### config.mk
export PLATFORM = asap7
export DESIGN_NAME = ecc_host_loader
export DESIGN_NICKNAME = d
export VERILOG_FILES = /design/src/rtl/ecc_ram_pkg.sv /design/src/rtl/ecc_word_gearbox.sv /design/src/rtl/ecc_host_loader.sv
export SDC_FILE = /design/constraint.sdc
export NUM_CORES = 1
export LEC_CHECK = 0
export BUFFER_PORTS_ARGS = -buffer_cell BUFx2_ASAP7_75t_R
export CORE_ASPECT_RATIO = 0.75
export CORE_MARGIN = 1
export CORE_UTILIZATION = 42
export CORNER = BC
export DETAILED_ROUTE_END_ITERATION = 8
export MAX_ROUTING_LAYER = M5
export PLACE_DENSITY = 0.67
export SYNTH_ARGS = -nofsm -noshare
export SYNTH_HDL_FRONTEND = slang
export SYNTH_SLANG_ARGS = --single-unit
### constraint.sdc
# times in ps, capacitances in fF
create_clock -name clk -period 1070 [get_ports clk]
set_input_delay 107 -clock clk [delete_from_list [all_inputs] [get_ports clk]]
set_output_delay 107 -clock clk [all_outputs]
set_load 0.5 [all_outputs]
### src/rtl/ecc_ram_pkg.sv
`default_nettype none
// ============================================================================
//  Module   : ecc_ram_pkg
//  Purpose  : Shared constants, bank codes, FSM state type and address
//             legality helper for the banked operand RAM host loader.
//  Contents : DATA_W / WORD_W / ADDR_W default widths, BEATS per operand,
//             BANK_A..BANK_D codes, CMD_ADDR, state_t, bank_is_legal().
//  Revision : 1.0 - initial release
// ============================================================================
package ecc_ram_pkg;

  localparam int DATA_W = 256;
  localparam int WORD_W = 32;
  localparam int ADDR_W = 6;
  localparam int BEATS  = DATA_W / WORD_W;

  // Operand banks live in address bits [5:3]
  localparam logic [2:0] BANK_A = 3'b001;
  localparam logic [2:0] BANK_B = 3'b010;
  localparam logic [2:0] BANK_C = 3'b011;
  localparam logic [2:0] BANK_D = 3'b100;

  // Command register location on port A
  localparam logic [ADDR_W-1:0] CMD_ADDR = 6'd1;

  typedef enum logic [2:0] {
    ST_IDLE      = 3'd0,
    ST_CMD_WR    = 3'd1,
    ST_LOAD      = 3'd2,
    ST_WRITE     = 3'd3,
    ST_RD_ADDR   = 3'd4,
    ST_RD_WAIT   = 3'd5,
    ST_RD_STREAM = 3'd6
  } state_t;

  // Only the four operand banks may be loaded or read back
  function automatic logic bank_is_legal(input logic [2:0] bank);
    logic legal;
    case (bank)
      BANK_A, BANK_B, BANK_C, BANK_D: legal = 1'b1;
      default:                        legal = 1'b0;
    endcase
    return legal;
  endfunction

endpackage : ecc_ram_pkg
`default_nettype wire

### src/rtl/ecc_word_gearbox.sv
`default_nettype none
// ============================================================================
//  Module   : ecc_word_gearbox
//  Purpose  : WORD <-> DATA shift register with a beat counter. Shifting
//             inserts shift_in at the top and drops the bottom word, so after
//             BEATS shifts the first word sits in bits [WORD-1:0]. The same
//             register streams a parallel-loaded operand out LSW first.
//  Ports    : clk, rst       - clock, async active-high reset
//             load_en        - parallel load of load_data, counter to 0
//             load_data      - DATA-wide parallel value
//             shift_en       - shift one word, advance counter (wraps)
//             shift_in       - word entering at the top
//             data_q         - current register contents
//             shift_data     - value the register takes on a shift
//             last_beat      - counter is on the final beat of an operand
//  Revision : 1.0 - initial release
// ============================================================================
module ecc_word_gearbox #(
  parameter int DATA = 256,
  parameter int WORD = 32
) (
  input  logic            clk,
  input  logic            rst,
  input  logic            load_en,
  input  logic [DATA-1:0] load_data,
  input  logic            shift_en,
  input  logic [WORD-1:0] shift_in,
  output logic [DATA-1:0] data_q,
  output logic [DATA-1:0] shift_data,
  output logic            last_beat
);

  localparam int BEATS = DATA / WORD;
  localparam int CNT_W = $clog2(BEATS);

  logic [DATA-1:0]  data_d;
  logic [CNT_W-1:0] count_q;
  logic [CNT_W-1:0] count_d;

  assign shift_data = {shift_in, data_q[DATA-1:WORD]};
  assign last_beat  = (count_q == CNT_W'(BEATS - 1));

  always_comb begin
    data_d  = data_q;
    count_d = count_q;
    if (load_en) begin
      data_d  = load_data;
      count_d = '0;
    end else if (shift_en) begin
      data_d  = shift_data;
      // Natural wrap of the counter returns it to 0 after the final beat
      count_d = count_q + CNT_W'(1);
    end
  end

  always_ff @(posedge clk or posedge rst) begin
    if (rst) begin
      data_q  <= '0;
      count_q <= '0;
    end else begin
      data_q  <= data_d;
      count_q <= count_d;
    end
  end

endmodule : ecc_word_gearbox
`default_nettype wire

### src/rtl/ecc_host_loader.sv
`default_nettype none
// ============================================================================
//  Module   : ecc_host_loader
//  Purpose  : Host-side sequencer for port A of the banked operand RAM.
//             Assembles 32-bit host beats into 256-bit operands and writes
//             them, reads operands back as 32-bit beats, and writes the
//             4-bit command register. A single FSM owns port A, so at most
//             one access is ever in flight.
//  Ports    : clk, rst                  - clock, async active-high reset
//             ld_start/ld_addr          - operand load request
//             rd_start/rd_addr          - operand read-back request
//             cmd_start/cmd_val         - command register write request
//             s_valid/s_ready/s_data    - host write beats (LSW first)
//             m_valid/m_ready/m_data    - read beats to host (LSW first)
//             a_w/a_adbus/a_data_in     - RAM port-A write strobe/addr/data
//             a_data_out                - RAM port-A read data (1-cycle)
//             busy                      - FSM not idle
//             err                       - one-cycle rejected-request pulse
//  Revision : 1.0 - initial release
// ============================================================================
module ecc_host_loader
  import ecc_ram_pkg::*;
#(
  parameter int DATA = DATA_W,
  parameter int WORD = WORD_W,
  parameter int ADDR = ADDR_W
) (
  input  logic            clk,
  input  logic            rst,
  input  logic            ld_start,
  input  logic [ADDR-1:0] ld_addr,
  input  logic            rd_start,
  input  logic [ADDR-1:0] rd_addr,
  input  logic            cmd_start,
  input  logic [3:0]      cmd_val,
  input  logic            s_valid,
  output logic            s_ready,
  input  logic [WORD-1:0] s_data,
  output logic            m_valid,
  input  logic            m_ready,
  output logic [WORD-1:0] m_data,
  output logic            a_w,
  output logic [ADDR-1:0] a_adbus,
  output logic [DATA-1:0] a_data_in,
  input  logic [DATA-1:0] a_data_out,
  output logic            busy,
  output logic            err
);

  state_t          state_q,     state_d;
  logic [ADDR-1:0] addr_q,      addr_d;
  logic            a_w_q,       a_w_d;
  logic [ADDR-1:0] a_adbus_q,   a_adbus_d;
  logic [DATA-1:0] a_data_in_q, a_data_in_d;
  logic            s_ready_q,   s_ready_d;
  logic            m_valid_q,   m_valid_d;
  logic [WORD-1:0] m_data_q,    m_data_d;
  logic            busy_q,      busy_d;
  logic            err_q,       err_d;

  logic            gb_load;
  logic            gb_shift;
  logic [WORD-1:0] gb_shift_in;
  logic [DATA-1:0] gb_data;
  logic [DATA-1:0] gb_shift_data;
  logic            gb_last;

  // Zero enters the top while streaming so stale words never reappear
  assign gb_shift_in = (state_q == ST_LOAD) ? s_data : '0;

  ecc_word_gearbox #(
    .DATA (DATA),
    .WORD (WORD)
  ) u_gearbox (
    .clk        (clk),
    .rst        (rst),
    .load_en    (gb_load),
    .load_data  (a_data_out),
    .shift_en   (gb_shift),
    .shift_in   (gb_shift_in),
    .data_q     (gb_data),
    .shift_data (gb_shift_data),
    .last_beat  (gb_last)
  );

  always_comb begin
    state_d     = state_q;
    addr_d      = addr_q;
    a_w_d       = 1'b0;
    a_adbus_d   = '0;
    a_data_in_d = '0;
    s_ready_d   = 1'b0;
    m_valid_d   = 1'b0;
    m_data_d    = '0;
    err_d       = 1'b0;
    gb_load     = 1'b0;
    gb_shift    = 1'b0;

    case (state_q)
      ST_IDLE: begin
        // Fixed priority: command, then load, then read
        if (cmd_start) begin
          state_d     = ST_CMD_WR;
          a_w_d       = 1'b1;
          a_adbus_d   = CMD_ADDR;
          a_data_in_d = {{(DATA-4){1'b0}}, cmd_val};
        end else if (ld_start) begin
          if (bank_is_legal(ld_addr[ADDR-1 -: 3])) begin
            state_d   = ST_LOAD;
            addr_d    = ld_addr;
            s_ready_d = 1'b1;
          end else begin
            err_d = 1'b1;
          end
        end else if (rd_start) begin
          if (bank_is_legal(rd_addr[ADDR-1 -: 3])) begin
            state_d   = ST_RD_ADDR;
            addr_d    = rd_addr;
            a_adbus_d = rd_addr;
          end else begin
            err_d = 1'b1;
          end
        end
      end

      ST_CMD_WR: state_d = ST_IDLE;

      ST_LOAD: begin
        s_ready_d = 1'b1;
        if (s_valid && s_ready_q) begin
          gb_shift = 1'b1;
          if (gb_last) begin
            // Final beat: the write carries the register's post-shift value
            state_d     = ST_WRITE;
            s_ready_d   = 1'b0;
            a_w_d       = 1'b1;
            a_adbus_d   = addr_q;
            a_data_in_d = gb_shift_data;
          end
        end
      end

      ST_WRITE: state_d = ST_IDLE;

      ST_RD_ADDR: begin
        state_d   = ST_RD_WAIT;
        a_adbus_d = addr_q;
      end

      ST_RD_WAIT: begin
        // RAM output is valid now; capture it and present word 0
        state_d   = ST_RD_STREAM;
        gb_load   = 1'b1;
        m_valid_d = 1'b1;
        m_data_d  = a_data_out[WORD-1:0];
      end

      ST_RD_STREAM: begin
        m_valid_d = 1'b1;
        m_data_d  = m_data_q;
        if (m_valid_q && m_ready) begin
          gb_shift = 1'b1;
          if (gb_last) begin
            state_d   = ST_IDLE;
            m_valid_d = 1'b0;
            m_data_d  = '0;
          end else begin
            m_data_d = gb_shift_data[WORD-1:0];
          end
        end
      end

      default: state_d = ST_IDLE;
    endcase

    busy_d = (state_d != ST_IDLE);
  end

  always_ff @(posedge clk or posedge rst) begin
    if (rst) begin
      state_q     <= ST_IDLE;
      addr_q      <= '0;
      a_w_q       <= 1'b0;
      a_adbus_q   <= '0;
      a_data_in_q <= '0;
      s_ready_q   <= 1'b0;
      m_valid_q   <= 1'b0;
      m_data_q    <= '0;
      busy_q      <= 1'b0;
      err_q       <= 1'b0;
    end else begin
      state_q     <= state_d;
      addr_q      <= addr_d;
      a_w_q       <= a_w_d;
      a_adbus_q   <= a_adbus_d;
      a_data_in_q <= a_data_in_d;
      s_ready_q   <= s_ready_d;
      m_valid_q   <= m_valid_d;
      m_data_q    <= m_data_d;
      busy_q      <= busy_d;
      err_q       <= err_d;
    end
  end

  assign a_w       = a_w_q;
  assign a_adbus   = a_adbus_q;
  assign a_data_in = a_data_in_q;
  assign s_ready   = s_ready_q;
  assign m_valid   = m_valid_q;
  assign m_data    = m_data_q;
  assign busy      = busy_q;
  assign err       = err_q;

endmodule : ecc_host_loader
`default_nettype wire

### asap7_excerpts/config.mk
# Excerpt of asap7/config.mk
# A value set with ?= is a default, which the design's own settings replace.
export DONT_USE_CELLS          = *x1p*_ASAP7* *xp*_ASAP7*
export DONT_USE_CELLS          += SDF* ICG*
export IO_PLACER_H             ?= M4
export IO_PLACER_V             ?= M5
export PLACE_DENSITY ?= 0.60
export MIN_ROUTING_LAYER       ?= M2
export MIN_CLK_ROUTING_LAYER   ?= M4
export MAX_ROUTING_LAYER       ?= M7
### asap7_excerpts/tech.lef
# Excerpt of asap7/lef/asap7_tech_1x_201209.lef
LAYER M1
  TYPE ROUTING ;
  DIRECTION VERTICAL ;
  PITCH 0.036 ;
  WIDTH 0.018 ;
END M1
LAYER M2
  TYPE ROUTING ;
  DIRECTION HORIZONTAL ;
  WIDTH 0.018 ;
  PITCH 0.045 0.036 ;
END M2
LAYER M3
  TYPE ROUTING ;
  DIRECTION VERTICAL ;
  PITCH 0.036 ;
  WIDTH 0.018 ;
END M3
LAYER M4
  TYPE ROUTING ;
  DIRECTION HORIZONTAL ;
  PITCH 0.048 ;
  WIDTH 0.024 ;
END M4
LAYER M5
  TYPE ROUTING ;
  DIRECTION VERTICAL ;
  PITCH 0.048 ;
  WIDTH 0.024 ;
END M5
LAYER M6
  TYPE ROUTING ;
  DIRECTION HORIZONTAL ;
  PITCH 0.064 ;
  WIDTH 0.032 ;
END M6
LAYER M7
  TYPE ROUTING ;
  DIRECTION VERTICAL ;
  PITCH 0.064 ;
  WIDTH 0.032 ;
  TYPE ROUTING ;
  DIRECTION VERTICAL ;
END M7
# Excerpt of asap7/lef/asap7sc7p5t_28_R_1x_220121a.lef
SITE asap7sc7p5t
  CLASS CORE ;
  SIZE 0.054 BY 0.270 ;
END asap7sc7p5t
### asap7_excerpts/setRC.tcl
# Excerpt of asap7/setRC.tcl
# Resistance in kohm and capacitance in fF, per um of wire. Final timing uses extracted values instead.
set_layer_rc -layer M2 -resistance 4.62311E-02 -capacitance 1.84542E-01
set_layer_rc -layer M3 -resistance 3.63251E-02 -capacitance 1.53955E-01
set_layer_rc -layer M4 -resistance 2.03083E-02 -capacitance 1.89434E-01
set_layer_rc -layer M5 -resistance 1.93005E-02 -capacitance 1.71593E-01
set_layer_rc -layer M6 -resistance 1.18619E-02 -capacitance 1.76146E-01
set_layer_rc -layer M7 -resistance 1.25311E-02 -capacitance 1.47030E-01
set_wire_rc -signal -resistance 3.23151E-02 -capacitance 1.73323E-01
set_wire_rc -clock -resistance 5.13971E-02 -capacitance 1.44549E-01
### asap7_excerpts/cells.lib
/* Excerpt of the cell library that the flow read, with its values unchanged. It holds, for a
   selection of cell families, the type with the most instances after synthesis of run 1. It also
   covers part of the worst setup path after layout of run 1. Some of that path's arcs have their
   delay table, with only the index points near the path's slews and loads. Where several tables fit
   an arc's edges, the slowest sets its delay; tables that set no delay on this path are left out.
   The other tables are samples, cut to their first index points. Units and nominal conditions, the
   same in each file, are given once. Other cells, attributes and tables are omitted. */
/* asap7/lib/NLDM/asap7sc7p5t_AO_RVT_FF_nldm_211120.lib.gz */
library (asap7sc7p5t_AO_RVT_FF_nldm_211120) {
  delay_model : table_lookup;
  capacitive_load_unit (1,ff);
  leakage_power_unit : "1pW";
  time_unit : "1ps";
  voltage_unit : "1V";
  nom_temperature : 0;
  nom_voltage : 0.77;
  operating_conditions (PVT_0P77V_0C) {
    process : 1;
    temperature : 0;
    voltage : 0.77;
  }
  lu_table_template (delay_template_7x7_x1) {
    variable_1 : input_net_transition;
    variable_2 : total_output_net_capacitance;
  }
  cell (AO21x1_ASAP7_75t_R) {
    area : 0.08748;
    pin (Y) {
      direction : output;
      function : "(A1 * A2) + (B)";
      max_capacitance : 46.08;
      timing () {
        related_pin : "B";
        timing_sense : positive_unate;
        timing_type : combinational;
        when : "(!A1 * A2)";
        cell_rise (delay_template_7x7_x1) {
          index_1 ("5, 10, 20");
          index_2 ("0.72, 1.44");
          values ( \
            "10.343, 12.4777", \
            "11.8318, 13.9384", \
            "13.9533, 16.1035" \
          );
        }
      }
    }
    pin (A1) {
      direction : input;
      capacitance : 0.620008;
      rise_capacitance : 0.620008;
      fall_capacitance : 0.611597;
    }
    pin (A2) {
      direction : input;
      capacitance : 0.634173;
      rise_capacitance : 0.634173;
      fall_capacitance : 0.634001;
    }
    pin (B) {
      direction : input;
      capacitance : 0.634463;
      rise_capacitance : 0.626818;
      fall_capacitance : 0.634463;
    }
  }
  cell (AO32x1_ASAP7_75t_R) {
    area : 0.11664;
    pin (Y) {
      direction : output;
      function : "(A1 * A2 * A3) + (B1 * B2)";
      max_capacitance : 46.08;
      timing () {
        related_pin : "B1";
        timing_sense : positive_unate;
        timing_type : combinational;
        when : "(A1 * A2 * !A3 * B2)";
        cell_rise (delay_template_7x7_x1) {
          index_1 ("160, 320");
          index_2 ("0.72, 1.44");
          values ( \
            "37.4331, 40.6787", \
            "45.7148, 49.4236" \
          );
        }
      }
    }
    pin (A1) {
      direction : input;
      capacitance : 0.555933;
      rise_capacitance : 0.551033;
      fall_capacitance : 0.555933;
    }
    pin (A2) {
      direction : input;
      capacitance : 0.469737;
      rise_capacitance : 0.469737;
      fall_capacitance : 0.466388;
    }
    pin (A3) {
      direction : input;
      capacitance : 0.517448;
      rise_capacitance : 0.517448;
      fall_capacitance : 0.513832;
    }
    pin (B1) {
      direction : input;
      capacitance : 0.485909;
      rise_capacitance : 0.485159;
      fall_capacitance : 0.485909;
    }
    pin (B2) {
      direction : input;
      capacitance : 0.443089;
      rise_capacitance : 0.443089;
      fall_capacitance : 0.437955;
    }
  }
}
/* asap7/lib/NLDM/asap7sc7p5t_INVBUF_RVT_FF_nldm_220122.lib.gz */
library (asap7sc7p5t_INVBUF_RVT_FF_nldm_211120) {
  lu_table_template (delay_template_7x7_x1) {
    variable_1 : input_net_transition;
    variable_2 : total_output_net_capacitance;
  }
  power_lut_template (power_template_7x7_x1) {
    variable_1 : input_transition_time;
    variable_2 : total_output_net_capacitance;
  }
  cell (BUFx16f_ASAP7_75t_R) {
    area : 0.32076;
    pin (Y) {
      direction : output;
      function : "A";
      max_capacitance : 737.28;
      timing () {
        related_pin : "A";
        timing_sense : positive_unate;
        timing_type : combinational;
        cell_rise (delay_template_7x7_x1) {
          index_1 ("40, 80");
          index_2 ("23.04, 46.08, 92.16");
          values ( \
            "26.1329, 31.077, 40.2238", \
            "31.6045, 36.6105, 45.7797" \
          );
        }
      }
    }
    pin (A) {
      direction : input;
      capacitance : 2.5975;
      rise_capacitance : 2.59713;
      fall_capacitance : 2.5975;
    }
  }
  cell (INVx1_ASAP7_75t_R) {
    area : 0.04374;
    leakage_power () {
      value : 32.6162;
    }
    pin (Y) {
      direction : output;
      function : "!A";
      max_capacitance : 46.08;
      internal_power () {
        related_pin : "A";
        rise_power (power_template_7x7_x1) {
          index_1 ("5, 10");
          index_2 ("0.72, 1.44");
          values ( \
            "0.156114, 0.160783", \
            "0.150311, 0.153121" \
          );
        }
      }
    }
    pin (A) {
      direction : input;
      capacitance : 0.683716;
      rise_capacitance : 0.683678;
      fall_capacitance : 0.683716;
    }
  }
  cell (INVx2_ASAP7_75t_R) {
    area : 0.05832;
    pin (Y) {
      direction : output;
      function : "!A";
      max_capacitance : 92.16;
      timing () {
        related_pin : "A";
        timing_sense : negative_unate;
        timing_type : combinational;
        cell_fall (delay_template_7x7_x1) {
          index_1 ("20, 40, 80, 160");
          index_2 ("23.04, 46.08, 92.16");
          values ( \
            "34.3626, 60.9401, 114.352", \
            "40.8532, 67.3162, 120.692", \
            "52.8341, 80.2448, 133.61", \
            "69.041, 104.484, 160.105" \
          );
        }
      }
    }
    pin (A) {
      direction : input;
      capacitance : 1.32045;
      rise_capacitance : 1.31949;
      fall_capacitance : 1.32045;
    }
  }
}
/* asap7/lib/NLDM/asap7sc7p5t_SIMPLE_RVT_FF_nldm_211120.lib.gz */
library (asap7sc7p5t_SIMPLE_RVT_FF_nldm_250407) {
  lu_table_template (delay_template_7x7) {
    variable_1 : input_net_transition;
    variable_2 : total_output_net_capacitance;
  }
  cell (AND2x2_ASAP7_75t_R) {
    area : 0.08748;
    cell_leakage_power : 91.3895;
    leakage_power () {
      value : 91.3895;
    }
    pin (Y) {
      direction : output;
      function : "(A * B)";
      max_capacitance : 92.16;
    }
    pin (A) {
      direction : input;
      capacitance : 0.565527;
      rise_capacitance : 0.565527;
      fall_capacitance : 0.554236;
    }
    pin (B) {
      direction : input;
      capacitance : 0.577011;
      rise_capacitance : 0.576139;
      fall_capacitance : 0.577011;
    }
  }
  cell (NAND2x2_ASAP7_75t_R) {
    area : 0.1458;
    pin (Y) {
      direction : output;
      function : "(!A) + (!B)";
      max_capacitance : 92.16;
      timing () {
        related_pin : "B";
        timing_sense : negative_unate;
        timing_type : combinational;
        cell_rise (delay_template_7x7) {
          index_1 ("160, 320");
          index_2 ("5.76, 11.52");
          values ( \
            "42.4121, 58.3301", \
            "59.8287, 80.7345" \
          );
        }
      }
    }
    pin (A) {
      direction : input;
      capacitance : 2.09909;
      rise_capacitance : 2.09909;
      fall_capacitance : 2.03619;
    }
    pin (B) {
      direction : input;
      capacitance : 2.22176;
      rise_capacitance : 2.21795;
      fall_capacitance : 2.22176;
    }
  }
  cell (OR5x1_ASAP7_75t_R) {
    area : 0.11664;
    pin (Y) {
      direction : output;
      function : "(A) + (B) + (C) + (D) + (E)";
      max_capacitance : 46.08;
      timing () {
        related_pin : "C";
        timing_sense : positive_unate;
        timing_type : combinational;
        cell_fall (delay_template_7x7) {
          index_1 ("40, 80, 160");
          index_2 ("11.52, 23.04, 46.08");
          values ( \
            "67.4474, 94.7496, 148.139", \
            "73.124, 100.549, 154.001", \
            "82.0493, 109.69, 163.447" \
          );
        }
      }
    }
    pin (A) {
      direction : input;
      capacitance : 0.56734;
      rise_capacitance : 0.56734;
      fall_capacitance : 0.565436;
    }
    pin (B) {
      direction : input;
      capacitance : 0.522478;
      rise_capacitance : 0.511084;
      fall_capacitance : 0.522478;
    }
    pin (C) {
      direction : input;
      capacitance : 0.520474;
      rise_capacitance : 0.508527;
      fall_capacitance : 0.520474;
    }
    pin (D) {
      direction : input;
      capacitance : 0.52088;
      rise_capacitance : 0.508005;
      fall_capacitance : 0.52088;
    }
    pin (E) {
      direction : input;
      capacitance : 0.561649;
      rise_capacitance : 0.547954;
      fall_capacitance : 0.561649;
    }
  }
}
/* asap7/lib/NLDM/asap7sc7p5t_SEQ_RVT_FF_nldm_220123.lib */
library (asap7sc7p5t_SEQ_RVT_FF_nldm_220123) {
  lu_table_template (delay_template_7x7) {
    variable_1 : input_net_transition;
    variable_2 : total_output_net_capacitance;
  }
  power_lut_template (passive_power_template_7x1) {
    variable_1 : input_transition_time;
  }
  cell (DFFASRHQNx1_ASAP7_75t_R) {
    area : 0.37908;
    leakage_power () {
      value : 190.671;
    }
    pin (QN) {
      direction : output;
      function : "IQN";
      max_capacitance : 46.08;
      timing () {
        related_pin : "CLK";
        timing_sense : non_unate;
        timing_type : rising_edge;
        cell_rise (delay_template_7x7) {
          index_1 ("5, 10, 20");
          index_2 ("2.88, 5.76, 11.52");
          values ( \
            "46.3054, 55.9834, 72.4464", \
            "47.8334, 57.5094, 74.0094", \
            "50.5411, 60.2201, 76.7139" \
          );
        }
      }
    }
    pin (CLK) {
      direction : input;
      capacitance : 0.503152;
      rise_capacitance : 0.503152;
      fall_capacitance : 0.502958;
      internal_power () {
        when : "(!D * !RESETN * !SETN * !QN)";
        rise_power (passive_power_template_7x1) {
          index_1 ("5, 10");
          values ( \
            "0.3345, 0.32966" \
          );
        }
      }
    }
    pin (D) {
      direction : input;
      capacitance : 0.623429;
      rise_capacitance : 0.623429;
      fall_capacitance : 0.620511;
    }
    pin (RESETN) {
      direction : input;
      capacitance : 0.802909;
      rise_capacitance : 0.802909;
      fall_capacitance : 0.800303;
    }
    pin (SETN) {
      direction : input;
      capacitance : 1.16446;
      rise_capacitance : 1.16211;
      fall_capacitance : 1.16446;
    }
    ff (IQN,IQNN) {
      clear : "!SETN";
      clocked_on : "CLK";
      next_state : "!D";
      preset : "!RESETN";
    }
  }
}
Cells and area after synthesis of run 1, for the excerpt's cell types
- cells by type (cell type ; count ; area (µm²)):
    DFFASRHQNx1 ; 535 ; 202.808
    INVx1 ; 478 ; 20.908
    AND2x2 ; 201 ; 17.583
    AO32x1 ; 135 ; 15.746
    AO21x1 ; 77 ; 6.736
    NAND2x2 ; 2 ; 0.292
    OR5x1 ; 1 ; 0.117
    INVx2 ; 1 ; 0.058
    types not in the excerpt (24) ; 609 ; 65.829
    total ; 2039 ; 330.077

Cell delays on the worst setup path of the routed design of run 1
Loads are pin plus wire capacitance. Wire resistance can move a delay away from a plain table lookup.
- path kind: register -> register
- launch clock arrival: 77.0 ps
- arc by arc (cell type ; timing arc ; edge in and out ; wire delay to the input (ps) ; input transition (ps) ; fanout ; load capacitance (fF) ; cell delay (ps) ; output arrival (ps)):
    DFFASRHQNx1 ; CLK->QN ; rise->rise ; 0.0 ; 14.0 ; 6 ; 6.47 ; 60.4 ; 137.4
    INVx2 ; A->Y ; rise->fall ; 0.4 ; 49.1 ; 52 ; 40.93 ; 42.9 ; 180.6
    OR5x1 ; C->Y ; fall->fall ; 1.2 ; 125.1 ; 36 ; 35.51 ; 120.6 ; 302.5
    NAND2x2 ; B->Y ; fall->rise ; 9.4 ; 205.3 ; 8 ; 9.49 ; 58.0 ; 369.9
    BUFx6f ; A->Y ; rise->rise ; 1.3 ; 72.7 ; 52 ; 43.48 ; 31.2 ; 402.4
    BUFx16f ; A->Y ; rise->rise ; 12.1 ; 65.4 ; 103 ; 86.19 ; 28.5 ; 442.9
    AO32x1 ; B1->Y ; rise->rise ; 67.8 ; 212.6 ; 1 ; 1.07 ; 41.8 ; 552.5
    AO21x1 ; B->Y ; rise->rise ; 0.1 ; 16.5 ; 1 ; 0.76 ; 13.3 ; 566.0
- arrival time: 566.0 ps
- required time: 1128.9 ps
- slack: 562.9 ps

==> results.json, run 1 <==
{
  "outcome": "complete, no violations",
  "n_antenna_cell": 0,
  "clk_pin_slew_ps": 15,
  "tns_ps": 0,
  "synth_cell_types": 32,
  "ant_nets": 0,
  "multiInputGateArea_um2": 94.0,
  "viasPerCell": 7.11,
  "cp_max_fo": 103,
  "fp.dieW_um": 34.4,
  "leakagePower_nw": 171,
  "hpwl_um": 6680,
  "synth.yosys.seq_area_share": 0.614,
  "final_nets": 3398,
  "dieArea_um2": 903,
  "p_per_area_nw_per_um2": 5720,
  "pwr-share-comb": 0.365,
  "firstDrtPassIters": 5,
  "switchingPower_w": 0.000852,
  "max_stage_delay_ps": 121,
  "numCtsBuffers": 27,
  "grt_pass1_wl_um": 13300,
  "fmax_mhz": 1970,
  "endpoint_kind": "register",
  "setup_viol": 0,
  "slowest_stage": "OR5x1",
  "start_kind": "register",
  "internal-power_w": 0.00147,
  "root_buffer": "BUFx8",
  "crit_arrival_ps": 566,
  "hold_viol_final": 0,
  "hold_path_class": "in -> async",
  "drv_cap": 0,
  "synth.largest_area_cell": "DFFASRHQNx1",
  "dpl-instance-area_um2": 394,
  "synth.yosys.warnings": 1,
  "switching_share": 0.367,
  "initial_core_util": 0.425,
  "wl_m4_um": 1280,
  "die_h_um": 26.3,
  "path_cells": "INVx2 -> OR5x1 -> NAND2x2 -> BUFx6f -> BUFx16f -> AO32x1 -> AO21x1",
  "dr_total_vias": 23700,
  "period_needed_ps": 507,
  "coreArea_um2": 776,
  "cts_max_level": 1,
  "worst_hold_slack_ps": 33.8,
  "io-pin-count": 610,
  "worst-setup-path-type": "reg -> reg",
  "synth_ff_type": "DFFASRHQNx1",
  "fin_util": 0.523,
  "r2r_slack_ps": 563,
  "postCtsSetupBuffers": 0,
  "routabilityCongestion": 0.635,
  "cts_resized": 0,
  "fin_crit_sh": 0.474,
  "drv_slew": 0,
  "syn_area_um2": 330,
  "regArea_um2": 203,
  "grt_remaining_overflow": 0,
  "synth-async-reset-ratio": 1.00,
  "io_buffer_count": 609,
  "synth.top_cell.area_share": 0.614,
  "area_delta_synth_final_pct": 22.8,
  "wl_m3_um": 4100,
  "fin_worst_skew_ps": 10.5,
  "synth.most_common_cell": "DFFASRHQNx1",
  "wl_per_cell_um": 2.73,
  "drt-initial-drc-count": 776,
  "ir_drop_v": 0.00256,
  "crit_family": "simple AND/OR/NAND/NOR gates",
  "required_ps": 1129,
  "p_clk_frac": 0.227,
  "worst-path-buf-inv": 3,
  "wl_m2_um": 3050,
  "first_global_vias": 21600,
  "clock_sinks": 535,
  "fillers": 4010,
  "netlist_top_cells_count": "DFFASRHQNx1 (535), INVx1 (478), AND2x2 (201)",
  "postSynthAreaPerCell_um2": 0.162,
  "tritoncts": "built",
  "synth.area.top_cells": "DFFASRHQNx1 (61%), INVx1 (6.3%), AND2x2 (5.3%)",
  "rsz0062_at_grt": "false",
  "final_layout_size_suffix_gt1_frac": 0.330,
  "top_layer_used": "M5",
  "insertion_delay_ps": 80,
  "rows": 89,
  "slew_headroom": 0.202,
  "drc": 0,
  "clock_path_buffers": 3,
  "hold_buffers": 0,
  "grt_usage": 0.153,
  "syn_inst": 2039,
  "worst_pin_slew_ps": 255,
  "wirelength_um": 9100,
  "p_total_w": 0.00232,
  "ys_seq_elements": 535,
  "p_seq_frac": 0.408,
  "fin_area_um2": 405,
  "grt_max_degree": 155
}
-- cell usage in the layout (no fill, tap or decap), types with 34 or more instances in the layout --
cell type,netlist,routed
AND2x2,201,201
AO21x2,58,58
OA21x2,68,68
DFFASRHQNx1,535,535
AO21x1,77,77
TIEHIx1,1,535
AO221x1,64,64
AND4x1,34,34
BUFx2,97,618
INVx1,478,477
AO32x1,135,135
AOI21x1,66,66
NOR2x1,97,97
-- path summary, 6_finish.rpt --
path                                        from               endpoint  depth (start not counted)
min in group clk           u_gearbox.data_q[214]         a_data_in[182]                          1
setup reg to reg                      state_q[0]  u_gearbox.data_q[130]                          7
hold / removal                               rst         a_data_in[206]                          2
hold reg to reg            u_gearbox.data_q[214]         a_data_in[182]                          1
setup / recovery                      state_q[0]  u_gearbox.data_q[130]                          7
max in group asynchronous                    rst   u_gearbox.data_q[38]                          4
-- power groups by stage --
stage          combinational (W)  clock [W]  sequential [W]
4_1_cts                 0.000839   0.000532        0.000948
2_1_floorplan           0.000724          0        0.000952
6_report                0.000846   0.000526        0.000947
5_1_grt                 0.000885   0.000552        0.000955
3_3_place_gp            0.000827          0        0.000960
3_5_place_dp            0.000836          0        0.000962
-- metal layers --
| layer | global-route usage | vias up |
|---|---|---|
| M7 | - | - |
| M6 | - | 0 |
| M5 | 0.0483 | 0 |
| M4 | 0.0423 | 486 |
| M3 | 0.220 | 2142 |
| M2 | 0.273 | 12900 |
| M1 | - | 8152 |
-- logic make-up after synthesis --
family                 after synthesis  synth area share
AO/OA/AOI/OAI                      513             0.183
XOR/XNOR                             2           0.00102
buffers and inverters              620             0.101
flip-flops                         535             0.614
other                                1          0.000133
AND/OR/NAND/NOR                    368            0.0998
-- registers in the layout, indices dropped and copies added (netlist names) --
name / cells
a_adbus: 6
a_data_in: 256
a_w: 1
addr_q: 6
busy: 1
err: 1
m_data: 32
m_valid: 1
s_ready: 1
state_q: 3
u_gearbox.count_q: 3
u_gearbox.data_q: 224
-- layout make-up --
cell class	count	area share
sequential	535	0.500
multi-input combinational	883	0.232
timing repair buffer	626	0.115
tie	535	0.0577
inverter	479	0.0519
clock buffer	40	0.0241
tap	223	0.0160
clock inverter	10	0.00331
-- metrics by stage --
stage                     setup slack (ps)  cells
after floorplan                        450   2573
after global placement                 578   3279
after detailed placement               576   3279
after CTS                              571   3329
after global routing                   556   3331
final                                  563   3331
(Power assumes the default switching activity.)
==> inputs of run 2 (changes only) <==
Settings changed: ABC_AREA from default to 1.
Clock period 1070 ps to 440 ps, I/O delays scaled along.
==> run 2 against run 1 <==
Sequential share of layout area shrank 9.3 points; fmax rose by 52%; clock skew decreased by 0.71 ps; highest routed layer unchanged.
==> results.json, run 2 <==
{
  "endpoint_kind": "register",
  "leakagePower_nw": 243,
  "netlist_top_cells_count": "INVx1 (549), DFFASRHQNx1 (535), NAND2x1 (466)",
  "slew_headroom": 0.0147,
  "io-pin-count": 610,
  "cp_max_fo": 35,
  "synth_ff_type": "DFFASRHQNx1",
  "clock_path_buffers": 3,
  "dr_total_vias": 28600,
  "wl_per_cell_um": 2.22,
  "p_total_w": 0.00618,
  "multiInputGateArea_um2": 122,
  "hpwl_um": 7250,
  "hold_viol_final": 0,
  "clock_sinks": 535,
  "setup_viol": 0,
  "top_layer_used": "M5",
  "tritoncts": "built",
  "regArea_um2": 203,
  "start_kind": "register",
  "wl_m2_um": 3580,
  "period_needed_ps": 333,
  "hold_path_class": "in -> reg",
  "p_seq_frac": 0.354,
  "cts_resized": 0,
  "wl_m4_um": 1170,
  "drv_slew": 0,
  "grt_pass1_wl_um": 14800,
  "synth-async-reset-ratio": 1.00,
  "syn_area_um2": 359,
  "postSynthAreaPerCell_um2": 0.149,
  "required_ps": 499,
  "routabilityCongestion": 0.647,
  "ir_drop_v": 0.00492,
  "drv_cap": 0,
  "synth.area.top_cells": "DFFASRHQNx1 (57%), NAND2x1 (11%), AOI22x1 (9.1%)",
  "synth.top_cell.area_share": 0.565,
  "fin_worst_skew_ps": 9.81,
  "cts_max_level": 1,
  "first_global_vias": 26200,
  "n_antenna_cell": 0,
  "fp.dieW_um": 35.8,
  "grt_max_degree": 84,
  "pre_cts_ws_ps": 121,
  "switching_share": 0.408,
  "fin_ws_ps": 107,
  "fillers": 4261,
  "fmax_mhz": 3000,
  "syn_inst": 2402,
  "synth.yosys.seq_area_share": 0.565,
  "viasPerCell": 6.30,
  "die_h_um": 27.3,
  "ant_nets": 0,
  "insertion_delay_ps": 80,
  "synth.most_common_cell": "INVx1",
  "synth.largest_area_cell": "DFFASRHQNx1",
  "mostFrequentLayoutCells": "BUFx2 (1395), INVx1 (547), DFFASRHQNx1 (535), TIEHIx1 (535), NAND2x1 (465)",
  "wirelength_um": 10100,
  "synth_cell_types": 27,
  "firstDrtPassIters": 4,
  "postCtsSetupBuffers": 0,
  "p_per_area_nw_per_um2": 12400,
  "ys_seq_elements": 535,
  "dieArea_um2": 977,
  "clk_pin_slew_ps": 19,
  "pwr-share-comb": 0.425,
  "io_buffer_count": 609,
  "initial_core_util": 0.424,
  "outcome": "complete, no violations",
  "tns_ps": 0,
  "worst-setup-path-type": "reg -> reg",
  "internal-power_w": 0.00366,
  "coreArea_um2": 846,
  "numCtsBuffers": 27,
  "wl_m3_um": 4840,
  "root_buffer": "BUFx8",
  "final_nets": 4589,
  "fin_crit_sh": 0.756,
  "rsz0062_at_grt": "false",
  "grt_usage": 0.158,
  "area_delta_synth_final_pct": 38.8,
  "p_clk_frac": 0.221,
  "worst_hold_slack_ps": 2.60,
  "switchingPower_w": 0.00252,
  "grt_remaining_overflow": 0,
  "largest_reg_flops": 256,
  "synth.yosys.warnings": 1,
  "hold_buffers": 750,
  "rows": 93,
  "crit_arrival_ps": 392,
  "final_layout_size_suffix_gt1_frac": 0.367,
  "final_common_cell": "BUFx2",
  "drt-initial-drc-count": 702,
  "drc": 0,
  "worst_pin_slew_ps": 315
}
-- run 2: changes by cell type in the layout (fill, tap and decap cells not counted), sizes merged, moves of 68 or more --
cell	previous run	this run
AOI22	0	223
BUF	666	1487
AND2	201	41
NOR2	97	237
AO32	135	4
OAI21	5	74
AO21	135	11
INV	487	555
NAND2	5	467
-- run 2: metrics by stage --
stage / area, µm² / util / instances
floorplan: 382 / - / 2936
global placement: 429 / 0.507 / 3698
detailed placement: 429 / 0.507 / 3698
CTS: 496 / 0.586 / 4497
global route: 498 / 0.589 / 4531
finish: 498 / 0.589 / 4531
-- run 2: worst paths after layout --
path / start / end / slack, ps / depth (start not counted)
max: state_q[0] / u_gearbox.data_q[198] / 107 / 8
min: ld_addr[5] / addr_q[5] / 3 / 5
max reg2reg: state_q[0] / u_gearbox.data_q[198] / 107 / 8
min reg2reg: addr_q[0] / a_adbus[0] / 31 / 1
max in group asynchronous: rst / m_data[7] / 252 / 5
min in group asynchronous: rst / a_data_in[107] / 14 / 4
-- run 2: power by group through the flow --
stage	Sequential [W]	Clock [W]	Combinational, W
2_1_floorplan	0.00219	0	0.00196
3_3_place_gp	0.00222	0	0.00231
3_5_place_dp	0.00222	0	0.00232
4_1_cts	0.00219	0.00138	0.00258
5_1_grt	0.00221	0.00143	0.00275
6_report	0.00219	0.00137	0.00263
-- run 2: cells by family (layout without fill, tap and decap cells) --
family,Yosys count,count (layout),synth area share
simple gates,794,794,0.196
xor+xnor,3,3,0.00134
buf+inv,681,2043,0.0952
flops,535,535,0.565
compound gates,388,388,0.142
other cells,1,535,0.000122
-- run 2: area by class of cell --
class                   count  share of cell area
flip-flops and latches    535               0.407
multi-input cells        1185               0.245
repair buffers           1444               0.215
inverters                 550              0.0487
tie cells                 535              0.0470
clock buffers              43              0.0223
well taps                 233              0.0136
clock inverters             6             0.00167
-- run 2: per-layer routing --
metal  track usage  vias up
M7               -        -
M2           0.284    15600
M5          0.0286        0
M3           0.246     2021
M4          0.0357      463
M1               -    10400
M6               -        0
-- run 2: worst max-delay path, stage by stage, from the launching register on --
cell	delay (ps)
DFFASRHQNx1	58
INVx1	13
NAND3x1	13
BUFx3	38
INVx3	24
NOR2x2	69
BUFx3	48
NAND2x1	13
NAND2x1	12
==> inputs of run 3 (changes only) <==
Settings changed: ABC_AREA 1 to 0.
Clock period 440 ps to 300 ps, I/O delays scaled along.
==> run 3 against run 2 <==
The flow now finishes with violations (slew limit, setup timing); wire length up 2.0%; sequential cell count unchanged; fmax grew 8.9%; clock skew grew 1.3 ps; sequential power rose by 54%; first-iteration DRC count rose by 15%; combinational power rose by 46%; worst setup slack worse by 110 ps; via count down 0.32%; largest cell class unchanged.
==> results.json, run 3 (synthesis gave the netlist of run 1 again) <==
{
  "p_per_area_nw_per_um2": 19300,
  "final_layout_size_suffix_gt1_frac": 0.482,
  "rows": 89,
  "grt_max_degree": 129,
  "clock_sinks": 535,
  "fin_ws_ps": -5.57,
  "rr_endpoint": "u_gearbox.data_q[143]",
  "period_needed_ps": 306,
  "dr_total_vias": 28500,
  "root_buffer": "BUFx8",
  "tns_ps": -58.0,
  "leakagePower_nw": 217,
  "m4_usage": 0.0418,
  "mostFrequentLayoutCells": "BUFx2 (1487), DFFASRHQNx1 (535), TIEHIx1 (535)",
  "startpoint": "state_q[0]",
  "viasPerCell": 6.70,
  "wl_m2_um": 3310,
  "final_common_cell": "BUFx2",
  "grt_remaining_overflow": 0,
  "violations": "slew limit, setup timing",
  "fillers": 3576,
  "final_nets": 4314,
  "area_delta_synth_final_pct": 43.6,
  "tritoncts": "built",
  "rsz0062_at_grt": "false",
  "worst-path-stages": 5,
  "drc": 0,
  "postCtsSetupBuffers": 0,
  "initial_core_util": 0.425,
  "reg2reg_depth": 5,
  "grt_usage": 0.168,
  "largest_reg_flops": 256,
  "start_kind": "register",
  "wirelength_um": 10300,
  "worstSetupEndpoint": "u_gearbox.data_q[143]",
  "setup_viol": 27,
  "wl_m3_um": 5030,
  "hold_buffers": 676,
  "drv_cap": 0,
  "drt-initial-drc-count": 809,
  "clock_path_buffers": 3,
  "fmax_mhz": 3270,
  "max_stage_delay_ps": 61,
  "n_antenna_cell": 0,
  "hpwl_um": 7040,
  "hold_viol_final": 0,
  "reg2reg_from": "state_q[0]",
  "die_h_um": 26.3,
  "fin_worst_skew_ps": 11.1,
  "crit_family": "compound AO/OA/AOI/OAI gates",
  "clk_pin_slew_ps": 19,
  "gr-usage-m2": 0.294,
  "endpoint_kind": "register",
  "grt_pass1_wl_um": 14800,
  "first_global_vias": 25700,
  "coreArea_um2": 776,
  "worst_pin_slew_ps": 339,
  "worst-setup-path-type": "reg -> reg",
  "cts_max_level": 1,
  "insertion_delay_ps": 79,
  "p_total_w": 0.00915,
  "busiest_layer": "M2",
  "fin_crit_sh": 1.02,
  "hold_path_class": "in -> reg",
  "ant_nets": 0,
  "wl_m4_um": 1400,
  "ir_drop_v": 0.00749,
  "firstDrtPassIters": 4,
  "fp.dieW_um": 34.4,
  "grtUsagem3": 0.256,
  "r2r_slack_ps": -6,
  "slew_headroom": -0.0591,
  "io_buffer_count": 609,
  "outcome": "finished with violations",
  "cp_max_fo": 128,
  "wl_per_cell_um": 2.42,
  "io-pin-count": 610,
  "slowest_stage": "DFFASRHQNx1",
  "numCtsBuffers": 27,
  "dieArea_um2": 903,
  "required_ps": 369,
  "worst-path-buf-inv": 3,
  "drv_slew": 34,
  "cts_resized": 0,
  "routabilityCongestion": 0.659,
  "path_cells": "INVx2 -> BUFx6f -> AO32x1 -> BUFx2 -> AO21x1",
  "crit_arrival_ps": 374
}
[run 3: cell types whose count changed in the layout (fill, tap and decap cells not counted), sizes merged, moves of 67 or more]
cell   previous run  this run
NAND2           467         5
AOI22           223         0
AND2             41       201
NOR2            237        97
AO32              4       135
AO21             11       135
BUF            1487      1580
OAI21            74         5
INV             555       488
[run 3: where the power goes]
group	internal, W	switching [W]
logic	0.00189	0.00194
registers	0.00297	0.000405
clock network	0.000985	0.000966
total	0.00584	0.00331
[run 3: how the worst min path moves through the flow]
stage          slack [ps]  cells past startpoint            start               endpoint
6_report                2                      5       cmd_val[2]           a_data_in[2]
5_1_grt               0.1                      5  a_data_out[222]  u_gearbox.data_q[222]
4_1_cts               -24                      3   a_data_out[70]   u_gearbox.data_q[70]
3_5_place_dp           40                      1        addr_q[4]              addr_q[4]
3_3_place_gp           40                      1        addr_q[5]              addr_q[5]
2_1_floorplan          32                      1        s_data[0]         a_data_in[224]
[run 3: final cells by class]
type | instances | area (µm²) | share of cell area
clock buffers | 38 | 10.2 | 0.0215
multi-input cells | 883 | 94.0 | 0.198
inverters | 479 | 21.1 | 0.0445
clock inverters | 11 | 1.40 | 0.00295
tie cells | 535 | 23.4 | 0.0494
well taps | 223 | 6.50 | 0.0137
repair buffers | 1542 | 115 | 0.242
flip-flops and latches | 535 | 203 | 0.428
[run 3: per-layer routing]
metal  share of wire  vias to the layer above
M1                 -                     9982
M2              0.32                    15400
M3              0.49                     2593
M4              0.14                      516
M5             0.052                        0
M6                 0                        0
M7                 0                        -
[run 3: worst min-delay path, cell delays in order]
cell and delay [ps]:
BUFx2 11, BUFx2 12, BUFx2 12, AO32x1 16, BUFx2 13
[run 3: metrics by stage]
step	setup slack, ps	std cells	instance area, µm²	util	hold slack [ps]
6_report	-5.57	4246	474	0.611	2.42
2_1_floorplan	16.4	2573	353	-	32.3
3_3_place_gp	49.0	3322	399	0.514	39.7
4_1_cts	20.8	4047	460	0.592	-23.6
5_1_grt	1.75	4246	474	0.611	0.124
3_5_place_dp	45.9	3322	399	0.514	39.6
